**src/rtl/lock_key_sequencer.sv**
```systemverilog
// rtl/lock_key_sequencer.sv - serial key loader and request sequencer for the locked adder datapath
// Optional build macro: KEY_LOAD_LIMIT_EN (caps completed key loads per reset at MAX_LOADS).
module lock_key_sequencer #(
    parameter int IN_W      = 8,
    parameter int KEY_W     = 8,
    parameter int MAX_LOADS = 4
) (
    input  logic              clk,
    input  logic              rst_n,
    input  logic              key_start,
    input  logic              key_bit,
    input  logic              key_bit_valid,
    output logic              key_loaded,
    output logic [KEY_W-1:0]  key,
    input  logic              req_valid,
    output logic              req_ready,
    input  logic [IN_W-1:0]   req_data,
    output logic [IN_W-1:0]   inputs,
    input  logic              lock_out,
    output logic              rsp_valid,
    input  logic              rsp_ready,
    output logic              rsp_data,
    output logic              busy
);

    localparam int CNT_W = $clog2(KEY_W + 1);

    typedef enum logic [2:0] {
        S_IDLE,
        S_LOAD,
        S_ARMED,
        S_ISSUE,
        S_CAPTURE,
        S_RESP
    } state_t;

    state_t             state_q, state_d;
    logic [KEY_W-1:0]   key_q, key_d;
    logic               key_loaded_q, key_loaded_d;
    logic [IN_W-1:0]    inputs_q, inputs_d;
    logic               rsp_valid_q, rsp_valid_d;
    logic               rsp_data_q, rsp_data_d;
    logic [CNT_W-1:0]   bit_cnt_q, bit_cnt_d;
    logic               load_done;
    logic               start_ok;

`ifdef KEY_LOAD_LIMIT_EN
    localparam int LCNT_W = $clog2(MAX_LOADS + 1);

    logic [LCNT_W-1:0]  load_cnt_q, load_cnt_d;
    logic               limit_hit;

    assign limit_hit = (load_cnt_q == LCNT_W'(MAX_LOADS));
    // Once the budget is spent the key is frozen until the next reset.
    assign start_ok  = key_start && !limit_hit;

    always_comb begin
        load_cnt_d = load_cnt_q;
        if (load_done && !limit_hit) begin
            load_cnt_d = load_cnt_q + LCNT_W'(1);
        end
    end

    always_ff @(posedge clk or negedge rst_n) begin
        if (!rst_n) begin
            load_cnt_q <= '0;
        end else begin
            load_cnt_q <= load_cnt_d;
        end
    end
`else
    logic unused_max_loads;

    assign unused_max_loads = ^MAX_LOADS;
    assign start_ok         = key_start;
`endif

    always_comb begin
        state_d      = state_q;
        key_d        = key_q;
        key_loaded_d = key_loaded_q;
        inputs_d     = inputs_q;
        rsp_valid_d  = rsp_valid_q;
        rsp_data_d   = rsp_data_q;
        bit_cnt_d    = bit_cnt_q;
        req_ready    = 1'b0;
        load_done    = 1'b0;

        case (state_q)
            S_IDLE: begin
                if (start_ok) begin
                    state_d      = S_LOAD;
                    bit_cnt_d    = '0;
                    key_loaded_d = 1'b0;
                end
            end
            S_LOAD: begin
                // A restart wins over a bit presented in the same cycle.
                if (key_start) begin
                    bit_cnt_d = '0;
                end else if (key_bit_valid) begin
                    key_d     = {key_q[KEY_W-2:0], key_bit};
                    bit_cnt_d = bit_cnt_q + CNT_W'(1);
                    if (bit_cnt_q == CNT_W'(KEY_W - 1)) begin
                        state_d      = S_ARMED;
                        key_loaded_d = 1'b1;
                        load_done    = 1'b1;
                    end
                end
            end
            S_ARMED: begin
                if (start_ok) begin
                    state_d      = S_LOAD;
                    bit_cnt_d    = '0;
                    key_loaded_d = 1'b0;
                end else begin
                    req_ready = 1'b1;
                    if (req_valid) begin
                        inputs_d = req_data;
                        state_d  = S_ISSUE;
                    end
                end
            end
            S_ISSUE: begin
                state_d = S_CAPTURE;
            end
            S_CAPTURE: begin
                rsp_data_d  = lock_out;
                rsp_valid_d = 1'b1;
                state_d     = S_RESP;
            end
            S_RESP: begin
                if (rsp_ready) begin
                    rsp_valid_d = 1'b0;
                    state_d     = S_ARMED;
                end
            end
            default: begin
                state_d = S_IDLE;
            end
        endcase
    end

    always_ff @(posedge clk or negedge rst_n) begin
        if (!rst_n) begin
            state_q      <= S_IDLE;
            key_q        <= '0;
            key_loaded_q <= 1'b0;
            inputs_q     <= '0;
            rsp_valid_q  <= 1'b0;
            rsp_data_q   <= 1'b0;
            bit_cnt_q    <= '0;
        end else begin
            state_q      <= state_d;
            key_q        <= key_d;
            key_loaded_q <= key_loaded_d;
            inputs_q     <= inputs_d;
            rsp_valid_q  <= rsp_valid_d;
            rsp_data_q   <= rsp_data_d;
            bit_cnt_q    <= bit_cnt_d;
        end
    end

    assign key        = key_q;
    assign key_loaded = key_loaded_q;
    assign inputs     = inputs_q;
    assign rsp_valid  = rsp_valid_q;
    assign rsp_data   = rsp_data_q;
    assign busy       = (state_q != S_IDLE) && (state_q != S_ARMED);

endmodule
```
**config.mk**
```make
export PLATFORM = ihp-sg13g2
export DESIGN_NAME = lock_key_sequencer
export DESIGN_NICKNAME = d
export VERILOG_FILES = /design/src/rtl/lock_key_sequencer.sv
export SDC_FILE = /design/constraint.sdc
export NUM_CORES = 1
export LEC_CHECK = 0
export BUFFER_PORTS_ARGS = -buffer_cell sg13g2_buf_2
export CELL_PAD_IN_SITES_DETAIL_PLACEMENT = 0
export CELL_PAD_IN_SITES_GLOBAL_PLACEMENT = 1
export CORE_ASPECT_RATIO = 1.75
export CORE_MARGIN = 17
export CORE_UTILIZATION = 30
export CTS_BUF_LIST = sg13g2_buf_8
export DETAILED_ROUTE_END_ITERATION = 12
export MAX_ROUTING_LAYER = Metal4
export PLACE_DENSITY_LB_ADDON = 0.1
export SLEW_MARGIN = 20
export SYNTH_ARGS = -nofsm -noshare
export SYNTH_HDL_FRONTEND = slang
export SYNTH_SLANG_ARGS = --single-unit
```
**constraint.sdc**
```tcl
create_clock -name clk -period 1.3 [get_ports clk]
set_clock_uncertainty 0.05 [all_clocks]
set_input_delay 0.065 -clock clk [delete_from_list [all_inputs] [get_ports clk]]
set_output_delay 0.065 -clock clk [all_outputs]
set_load 0.03 [all_outputs]
```
### Yosys cells after proc, flatten, opt, wreduce, memory -nomap -nowiden

Index checks and enable logic that the tools add are counted.

* bits in registers: 26
* bits of input ports: 16

* add/subtract/negate cells: 1
* eq/ne operators: 15
* muxes and demuxes: 21
* bitwise gates (word level): 1
* reductions and logical operators: 12

Operator list (count)
* 3-bit two-way mux: 7
* 3-bit one-hot mux with 6 select lines: 1
* 4-bit two-way mux: 3
* 2-bit inequality test, second input constant: 5
* 3-bit AND reduction: 3
* 4-bit one-hot mux with 2 select lines: 1
* 1-bit two-way mux: 7
* 3-bit by 2-bit equality test with 1-bit output, second input constant: 2
* 3-bit equality test, second input constant: 2
* 3-bit inequality test, second input constant: 2
* 6-bit AND reduction: 1
* 5-bit AND reduction: 1
* 4-bit by 1-bit adder with 4-bit output, second input constant: 1
* 4-bit by 3-bit equality test with 1-bit output, second input constant: 1
* 1-bit one-hot mux with 2 select lines: 2
* 2-bit nonzero test: 2
* 3-bit by 1-bit equality test with 1-bit output, second input constant: 1
* 3-bit zero test: 1
* 3-bit by 2-bit inequality test with 1-bit output, second input constant: 1
* 3-bit nonzero test: 1
* 2-bit by 1-bit inequality test with 1-bit output, second input constant: 1
* 2-bit AND reduction: 1
* 2-bit OR reduction: 1
* 1-bit logical AND: 1
* 1-bit inverter: 1

### Longest topological paths before layout

Gate-level depths: netlist of run 1.

* word-level depth: 5
* depth in mapped cells: 6

### Worst setup path after synthesis of run 1

No wires, ideal clock.

* path type: register to register
* start: register state_q[2]
* end: register inputs_q[0], in the netlist inputs[0]
* library setup time: 119 ps
* arrival: 1044 ps
* slack: 87 ps
* stages on the path, launching flop included: 6
* path buffers: 1
* clock period less this slack: 1213 ps
* path through: dfrbpq_1 -> buf_8 -> or2_2 -> nor3_2 -> nand2_2 -> mux2_1

* word-level cells in the longest chain between the ends: 2

RTL lines
* from (decl): RTL line 37 `state_t state_q, state_d;`
* from (signal assigned): RTL line 154 `state_q <= state_d;`
* 3-bit by 2-bit equality test with 1-bit output: RTL line 89 `case (state_q)`
* 3-bit AND reduction (no source line)
* to (signal assigned): RTL line 157 `inputs_q <= inputs_d;`
* to (decl): RTL line 40 `logic [IN_W-1:0] inputs_q, inputs_d;`

No other way between the ends.
A chain may end at the register's enable or synchronous reset.

### Final worst setup path of run 1

* start: register state_q[0]
* end: register key_q[5], in the netlist key[5]

* word-level cells in the longest chain between the ends: 2

RTL lines
* 3-bit by 1-bit equality test with 1-bit output: RTL line 89
* 3-bit AND reduction (no source line)
* to (signal assigned): RTL line 155 `key_q <= key_d;`
* to (decl): RTL line 38 `logic [KEY_W-1:0] key_q, key_d;`

No other way between the ends.

==> results.ini, run 1 <==
[status]
outcome=finished clean

[yosys]
ys_seq_area_share_pct=62.0
synth_simple_gate_area_share_pct=12.2
yosysTopAreaCell=dfrbpq_1
synth_area_per_cell_um2=22.6
synth.most_common_cell=dfrbpq_1
synthXorXnorAreaFrac_pct=0
syn_nets=107
syn_inst=91
syn_area_um2=2060
synth_ff_type=dfrbpq_1
synthMuxAreaShare_pct=15.0
synth_comb_area_leader=multiplexers
synth_area_leaders=dfrbpq_1 (62%), mux2_1 (15%), o21ai_1 (3.1%), a21o_1 (2.5%), nand2_1 (1.8%)
yosys.cell_types.count=25
synth-compound-area-share_pct=7.94
synth_top_area_share_pct=62.0
synth_warnings=1
synth_seq_cells=26
synthTopCellsByCount=dfrbpq_1 (26), mux2_1 (17), o21ai_1 (7)

[critical_path]
startpoint=state_q[0]$_DFFE_PN0P_
r2r-start=state_q[0]$_DFFE_PN0P_
crit_fanout=8
cp_top_family=simple AND/OR/NAND/NOR gates
cp.arrival_ps=1120
cp_num_cells=4
crit_path_end_kind=register
crit_end=key[5]$_DFFE_PN0P_
path_buf_inv=1
path_cells=nor2b_1 -> nand3_1 -> buf_1 -> mux2_1
cpPeakStageDelay_ps=260
ff2ff_setup_slack_ps=150
critPathRequiredTime_ps=1280
slowest_stage=dfrbpq_1
reg2reg_to=key[5]$_DFFE_PN0P_
r2r_cells=4
startpoint_type=register
critPathKind=reg -> reg

[timing]
fin_tns_setup_ps=0
fmax_mhz=872
tightest_slew_ps=235
finalHoldViolations=0
max-slew-margin-rel_pct=90.6
drv_slew=0
drv_fanout=0
rsz0062_at_grt=no
timing.final.crit_share_pct=88.2
setup_viol=0
min_period_ps=1150

[layout]
fin_util_pct=38.7
nets=156
antennaDiodeCount=0
fill_cells=422
drive_above_1_share_pct=32.1
area_growth_pct=23.4

[die]
die-area_um2=13900
taps=0
core_area_um2=6550
start_util_pct=31.4
die_w_um=96.6
die_h_um=144
io_pins=37
core.rowCount=28

[pwr]
p_clk_share_pct=16.3
power_frac_seq_pct=55.4
internal_power_w=0.00216
swShare_pct=27.1
peakVddDrop_uv=3790
power_frac_comb_pct=28.4
power.switching_w=0.000802
cellLeakagePower_nw=263
powerDensity_nw_per_um2=1170

[drt]
metal4WireLength_um=26
vias_per_cell=5.89
routed_wl_mm=3.82
drt-initial-drc-count=16
drc=0
wl_metal3_mm=1.67
metal2_length_mm=2.13
drt-pass1-iter-count=4
highest_layer=Metal4
num_vias=824
postRouteAntennaNets=0
routedWlPerCell_um=27.3

[place]
hpwl_mm=3.01
port_buffers=36
gp_congestion=0.589

[cts]
cts_setup_buffers=0
cts_buffer_depth=2
clock_latency_ps=140
post_cts_resized=0
clk_pin_slew_ps=30
cts_tree=done
cts_buffers=5
hold_buffers=0
clkSinkCount=26
ctsRootBufferMaster=buf_8
h-tree-depth=2

[global_routing]
grt_max_degree=9
antenna_found_initial=0
track_usage_pct=5.86
grt_pass1_vias=932
grt_pass1_wl_mm=5.98
grt-ovfl-total=0

[hold_path]
hp-class=in -> reg

[flow_run]
cap_viol_max_count=0

==> metal layers <==
layer	vias up	track usage, %
Metal1	443	-
Metal2	377	10.9
Metal3	4	6.46
Metal4	0	0
Metal5	-	-
==> cells by family after synthesis <==
group,count (synthesis)
and+or+nand+nor,26
AOI/OAI and AO/OA,15
DFF,26
muxes,17
buffers and inverters,7
==> registers in the layout, indices dropped and copies added (netlist names) <==
name,count
state_q,3
rsp_data,1
bit_cnt_q,4
key,8
inputs,8
rsp_valid,1
key_loaded,1
==> metrics by stage <==
stage	hold WS, ps	setup slack (ps)	std cells	area [um^2]	total power [W]
after floorplan	112	86.6	91	2060	0.00219
after global placement	206	156	133	2410	0.00250
after detailed placement	212	168	133	2410	0.00250
after CTS	60.3	140	140	2540	0.00299
after global routing	55.7	44.8	140	2540	0.00311
final	66.2	153	140	2540	0.00296
==> layout by cell type (no fill, tap or decap) <==
cell type	n
nand4_1	1
nor2_1	3
a221oi_1	2
and4_1	1
nand2_2	1
nor4_1	1
nand2b_1	3
nor2b_1	3
a21oi_1	1
nand3_1	1
inv_1	7
dfrbpq_1	26
and3_1	1
nand2_1	5
nor3_2	1
nor3_1	1
buf_8	5
a22oi_1	1
a21o_1	4
buf_1	8
or3_2	1
mux2_1	17
and2_1	2
buf_2	36
o21ai_1	7
or2_2	1
==> power by group through the flow <==
stage	combinational [W]	sequential [W]	clock, W
6_report	0.000840	0.00164	0.000482
5_1_grt	0.000913	0.00167	0.000525
4_1_cts	0.000855	0.00165	0.000491
3_5_place_dp	0.000850	0.00165	0
3_3_place_gp	0.000852	0.00165	0
2_1_floorplan	0.000352	0.00184	0
==> how the worst min path moves through the flow <==
stage	start	to	slack, ps	cells after the start
4_1_cts	req_data[6]	inputs[6]$_DFFE_PN0P_	60	2
3_5_place_dp	req_data[7]	inputs[7]$_DFFE_PN0P_	210	2
6_report	req_data[6]	inputs[6]$_DFFE_PN0P_	70	2
3_3_place_gp	lock_out	rsp_data$_DFFE_PN0P_	210	2
2_1_floorplan	rst_n	bit_cnt_q[0]$_DFFE_PN0P_	110	0
5_1_grt	req_data[6]	inputs[6]$_DFFE_PN0P_	60	2
==> final cells by class <==
cell class	count	area [um^2]	share of cell area [%]
inverter	5	27.2	1.07
clock inverter	2	10.9	0.429
timing repair buffer	44	385	15.2
multi-input combinational	58	722	28.5
sequential	26	1270	50.2
clock buffer	5	118	4.65
No activity file was read; power rests on OpenSTA's default activity.
==> inputs of run 2 (changes only) <==
PLACE_DENSITY_LB_ADDON = 0.12   (was 0.1)
==> results.ini, run 2 (synthesized netlist as in run 1, its figures left out) <==
[status]
outcome=finished clean

[die]
core.rowCount=28  ; unchanged
die_h_um=144  ; unchanged
taps=0  ; unchanged
die_w_um=96.6  ; unchanged
core_area_um2=6550  ; unchanged
start_util_pct=31.4  ; unchanged
io_pins=37  ; unchanged
die-area_um2=13900  ; unchanged

[hold_path]
hp-class=in -> reg
hp-start=lock_out
whs_path_depth=2  ; unchanged
worstHoldEndpoint=rsp_data$_DFFE_PN0P_

[place]
hpwl_mm=2.98  ; -0.96%
port_buffers=36  ; unchanged
gp_congestion=0.617  ; +4.9%

[layout]
multiInputGateArea_um2=722  ; unchanged
antennaDiodeCount=0  ; unchanged
drive_above_1_share_pct=32.9  ; +0.71 points
register_area_um2=1270  ; unchanged
fill_cells=415  ; -1.7%
nets=156  ; unchanged
final_common_cell=buf_2
area_growth_pct=23.5  ; about the same
layout_common_cells=buf_2 (37), dfrbpq_1 (26), mux2_1 (17)

[timing]
finalHoldViolations=0  ; unchanged
fin_tns_setup_ps=0  ; unchanged
setup_viol=0  ; unchanged
timing.final.crit_share_pct=83.4  ; -4.8 points
min_period_ps=1080  ; -63.0 ps
drv_slew=0  ; unchanged
tightest_slew_ps=300  ; +65.2 ps
max-slew-margin-rel_pct=88.0  ; -2.6 points
fmax_mhz=923  ; +5.8%
drv_fanout=0  ; unchanged
rsz0062_at_grt=no

[critical_path]
cpPeakStageDelay_ps=230  ; -30 ps
reg2reg_to=inputs[0]$_DFFE_PN0P_
critPathRequiredTime_ps=1270  ; about the same
slowest_stage=dfrbpq_1
critPathKind=reg -> reg
ff2ff_setup_slack_ps=220  ; +60 ps
r2r_cells=4  ; unchanged
path_cells=or2_2 -> nor3_2 -> nand2_2 -> mux2_1
startpoint_type=register
r2r-start=state_q[0]$_DFFE_PN0P_
crit_path_end_kind=register
cp.arrival_ps=1060  ; -60 ps
crit_fanout=8  ; unchanged

[cts]
hold_buffers=0  ; unchanged
clock_latency_ps=140  ; about the same
h-tree-depth=2  ; unchanged
ctsRootBufferMaster=buf_8
clkSinkCount=26  ; unchanged
cts_buffer_depth=2  ; unchanged
clk_pin_slew_ps=30  ; about the same
post_cts_resized=0  ; unchanged
cts_buffers=5  ; unchanged
cts_tree=done
cts_setup_buffers=0  ; unchanged

[global_routing]
track_usage_pct=5.85  ; -0.011 points
grt_pass1_vias=890  ; -4.5%
grt_pass1_wl_mm=5.90  ; -1.3%
grt_max_degree=9  ; unchanged
antenna_found_initial=0  ; unchanged
grt-ovfl-total=0  ; unchanged

[drt]
num_vias=801  ; -2.8%
drc=0  ; unchanged
vias_per_cell=5.72  ; -2.8%
postRouteAntennaNets=0  ; unchanged
metal4WireLength_um=10  ; -62%
drt-pass1-iter-count=4  ; unchanged
routed_wl_mm=3.78  ; -1.2%
drt-initial-drc-count=41  ; +25
wl_metal3_mm=1.62  ; -2.7%
routedWlPerCell_um=27.0  ; -1.2%
metal2_length_mm=2.14  ; +0.80%

[pwr]
p_total_w=0.00296  ; about the same
powerDensity_nw_per_um2=1170  ; -0.17%
cellLeakagePower_nw=264  ; +0.48%
peakVddDrop_uv=4550  ; +20%

[flow_run]
cap_viol_max_count=0  ; unchanged

[run 2: cell count changes in the layout (fill, tap and decap cells not counted)]
cell / before / now
buf_1: 8 / 7
buf_2: 36 / 37
[run 2: per-layer routing]
layer,up-vias,part of all wire [%],global-route usage (%)
Metal1,441,-,-
Metal2,356,57,11.3
Metal3,4,43,6.17
Metal4,0,0.26,0
Metal5,-,0,-
[run 2: layout make-up]
| cell class | count | share of cell area, % |
|---|---|---|
| inverters | 5 | 1.07 |
| flip-flops and latches | 26 | 50.2 |
| clock inverters | 2 | 0.429 |
| repair buffers | 44 | 15.2 |
| clock buffers | 5 | 4.65 |
| multi-input cells | 58 | 28.4 |
[run 2: critical path: cells and delay by family (launching register included)]
| kind | cells | cell delay (ps) |
|---|---|---|
| and+or+nand+nor | 3 | 510 |
| DFF | 1 | 230 |
| muxes | 1 | 180 |
[run 2: through the flow]
| step | utilization (%) | setup WS (ps) | hold slack, ps | instances | area (um^2) |
|---|---|---|---|---|---|
| after floorplan | - | 86.6 | 112 | 91 | 2060 |
| after global placement | 36.8 | 214 | 207 | 133 | 2410 |
| after detailed placement | 36.8 | 211 | 207 | 133 | 2410 |
| after CTS | 38.7 | 196 | 55.5 | 140 | 2540 |
| after global routing | 38.7 | 129 | 51.6 | 140 | 2540 |
| final | 38.7 | 216 | 62.7 | 140 | 2540 |
[run 2: worst max-delay path by stage]
stage,from,end,slack [ps]
CTS,state_q[0]$_DFFE_PN0P_,inputs[2]$_DFFE_PN0P_,200
detailed placement,state_q[0]$_DFFE_PN0P_,inputs[0]$_DFFE_PN0P_,210
floorplan,state_q[2]$_DFFE_PN0P_,inputs[0]$_DFFE_PN0P_,90
global placement,state_q[0]$_DFFE_PN0P_,inputs[2]$_DFFE_PN0P_,210
global route,state_q[0]$_DFFE_PN0P_,inputs[1]$_DFFE_PN0P_,130
finish,state_q[0]$_DFFE_PN0P_,inputs[0]$_DFFE_PN0P_,220
[run 2: power by group]
group | internal, W | switching [W]
clock | 0.000289 | 0.000198
combinational | 0.000365 | 0.000476
sequential | 0.00150 | 0.000126
==> inputs of run 3 (changes only) <==
ABC_AREA = 1   (was default)
clock period = 1.02 ns   (was 1.3 ns; I/O delays follow)
==> results.ini, run 3 <==
[pwr]
power_frac_seq_pct=53.2  ; -1.9 points
power_frac_comb_pct=31.5  ; +3.1 points
power.switching_w=0.00116  ; +44%
internal_power_w=0.00279  ; +29%
cellLeakagePower_nw=279  ; +5.8%
peakVddDrop_uv=17100  ; +280%
powerDensity_nw_per_um2=1440  ; +24%
swShare_pct=29.3  ; +2.2 points
p_clk_share_pct=15.4  ; -1.1 points

[timing]
finalHoldViolations=0  ; unchanged
drv_fanout=0  ; unchanged
rsz0062_at_grt=yes
fmax_mhz=1070  ; +16%
setup_viol=0  ; unchanged
drv_slew=0  ; unchanged
min_period_ps=933  ; -151 ps
timing.final.crit_share_pct=91.5  ; +8.1 points
tightest_slew_ps=233  ; -67.0 ps
fin_tns_setup_ps=0  ; unchanged
max-slew-margin-rel_pct=90.7  ; +2.7 points

[flow_run]
cap_viol_max_count=0  ; unchanged

[drt]
drt-pass1-iter-count=4  ; unchanged
postRouteAntennaNets=0  ; unchanged
metal4WireLength_um=35  ; +250%
routed_wl_mm=4.01  ; +6.3%
drc=0  ; unchanged
drt-initial-drc-count=35  ; -15%
wl_metal3_mm=1.55  ; -4.1%
num_vias=955  ; +19%
routedWlPerCell_um=21.5  ; -20%
vias_per_cell=5.11  ; -11%
highest_layer=Metal4
metal2_length_mm=2.42  ; +13%

[critical_path]
crit_path_end_kind=register
cp.arrival_ps=910  ; -150 ps
critPathKind=reg -> reg
path_buf_inv=1  ; +1
r2r_cells=6  ; +2
reg2reg_to=bit_cnt_q[1]$_DFFE_PN0P_
crit_top_cell=nand2_1
critPathRequiredTime_ps=1000  ; -270 ps
cpPeakStageDelay_ps=210  ; -20 ps
path_cells=buf_1 -> nand3_1 -> nand2_1 -> o21ai_1 -> nand2_1 -> nand2_1
cp_top_family=simple AND/OR/NAND/NOR gates
ff2ff_setup_slack_ps=90  ; -130 ps
r2r-start=state_q[0]$_DFFE_PN0P_
crit_fanout=5  ; -3
startpoint_type=register
slowest_stage=dfrbpq_1

[cts]
cts_buffer_depth=2  ; unchanged
hold_buffers=0  ; unchanged
clk_pin_slew_ps=30  ; about the same
cts_buffers=5  ; unchanged
ctsRootBufferMaster=buf_8
h-tree-depth=2  ; unchanged
clkSinkCount=26  ; unchanged
cts_tree=done
clock_latency_ps=140  ; about the same

[yosys]
syn_area_um2=2180  ; +6.1%
synth_warnings=1  ; unchanged
ys_seq_area_share_pct=58.4  ; -3.6 points
yosys.cell_types.count=20  ; -20%
synth_seq_cells=26  ; unchanged
synth.most_common_cell=nand2_1
synth_ff_type=dfrbpq_1
synthTopCellsByCount=nand2_1 (37), dfrbpq_1 (26), inv_1 (16)
syn_nets=146  ; +36%
synth_area_leaders=dfrbpq_1 (58%), nand2_1 (12%), mux2_1 (5.8%), o21ai_1 (5.0%), inv_1 (4.0%)
synth_area_per_cell_um2=16.8  ; -26%
yosysTopAreaCell=dfrbpq_1
synth_top_area_share_pct=58.4  ; -3.6 points
syn_inst=130  ; +43%

[hold_path]
hp-class=in -> reg
hp-start=req_data[1]
worstHoldEndpoint=inputs[1]$_DFFE_PN0P_
whs_path_depth=3  ; +1

[place]
hpwl_mm=3.31  ; +11%
placed_cells=176  ; +32%
port_buffers=36  ; unchanged
gp_congestion=0.642  ; +4.0%
placed_area_um2=2560  ; +6.2%

[die]
die-area_um2=14500  ; +4.3%
core.rowCount=29  ; +3.6%
taps=0  ; unchanged
die_h_um=147  ; +2.3%
io_pins=37  ; unchanged
core_area_um2=7000  ; +6.8%
start_util_pct=31.2  ; -0.20 points
die_w_um=98.5  ; +1.9%

[layout]
antennaDiodeCount=0  ; unchanged
register_area_um2=1280  ; +0.28%
area_growth_pct=25.6
nets=203  ; +30%
fill_cells=459  ; +11%
drive_above_1_share_pct=29.9  ; -2.9 points
design_area_um2=2740  ; +7.9%
multiInputGateArea_um2=782  ; +8.3%
final_common_cell=buf_2
layout_common_cells=buf_2 (40), nand2_1 (36), dfrbpq_1 (24), inv_1 (18)
fin_cells=187  ; +34%

[global_routing]
grt_max_degree=9  ; unchanged
grt_pass1_wl_mm=6.42  ; +8.8%
grt-ovfl-total=0  ; unchanged
antenna_found_initial=0  ; unchanged
grt_pass1_vias=1022  ; +15%
track_usage_pct=5.91  ; +0.061 points

[status]
outcome=finished clean

==> run 3: cell count changes in the layout (fill, tap and decap cells not counted), sizes merged, moves of 2 or more <==
cell	change
nand2	+33
inv	+13
mux2	-10
buf	+8
nor2	+8
o21ai	+5
a21o	-4
nand3	+4
a221oi	-2
and2	-2
nand2b	-2
nor2b	-2
xnor2	+2
==> run 3: timing repair <==
item                                    in CTS  in global routing
setup buffers                                0                  4
endpoints found under the setup margin       0                 16
resized for setup                            0                  9
==> run 3: worst register-to-register path: cells and delay by family, from the launching register on <==
| family | cells | stage delay (ps) |
|---|---|---|
| and+or+nand+nor | 4 | 310 |
| buffers and inverters | 1 | 140 |
| AOI/OAI and AO/OA | 1 | 110 |
| DFF | 1 | 210 |
==> run 3: worst max-delay path by stage <==
stage | from | end | cells after the start
final | state_q[0]$_DFFE_PN0P_ | bit_cnt_q[1]$_DFFE_PN0P_ | 6
after detailed placement | state_q[2]$_DFFE_PN0P_ | inputs[3]$_DFFE_PN0P_ | 6
after floorplan | state_q[0]$_DFFE_PN0P_ | inputs[5]$_DFFE_PN0P_ | 7
after global placement | bit_cnt_q[0]$_DFFE_PN0P_ | state_q[0]$_DFFE_PN0P_ | 7
after global routing | state_q[0]$_DFFE_PN0P_ | key[0]$_DFFE_PN0P_ | 5
after CTS | state_q[2]$_DFFE_PN0P_ | inputs[3]$_DFFE_PN0P_ | 6
==> run 3: logic make-up (layout without fill, tap and decap cells) <==
group	after synthesis	count (layout)	synth area share, %
xor gates and xnor gates	3	3	2.00
DFF	26	26	58.4
AOI/OAI and AO/OA	15	15	6.32
and+or+nand+nor	59	59	21.0
muxes	7	7	5.82
buffers and inverters	20	77	6.41
==> run 3: final cells by class <==
class	count	area share, %
clock buffers	5	4.30
inverters	18	3.71
repair buffers	52	16.4
clock inverters	2	0.397
multi-input cells	84	28.5
flip-flops and latches	26	46.6
==> run 3: routing by layer <==
layer,GRT usage (%),vias up
Metal5,-,-
Metal4,0,0
Metal3,6.16,8
Metal2,11.5,401
Metal1,-,546
==> run 3: stage by stage <==
stage          util, %  hold slack [ps]  setup WS, ps  power, W
5_1_grt           39.1             26.1         -8.50   0.00419
3_3_place_gp      36.6              178          19.0   0.00331
6_report          39.1             31.4          87.1   0.00395
2_1_floorplan        -             98.0          42.2   0.00286
4_1_cts           38.4             24.2          27.8   0.00394
3_5_place_dp      36.6              181          19.7   0.00332
==> run 3: power by group through the flow <==
stage / Clock [W] / Combinational [W] / Sequential (W)
floorplan: 0 / 0.000482 / 0.00237
global placement: 0 / 0.00121 / 0.00210
detailed placement: 0 / 0.00121 / 0.00211
CTS: 0.000624 / 0.00121 / 0.00210
global route: 0.000668 / 0.00138 / 0.00214
finish: 0.000607 / 0.00124 / 0.00210
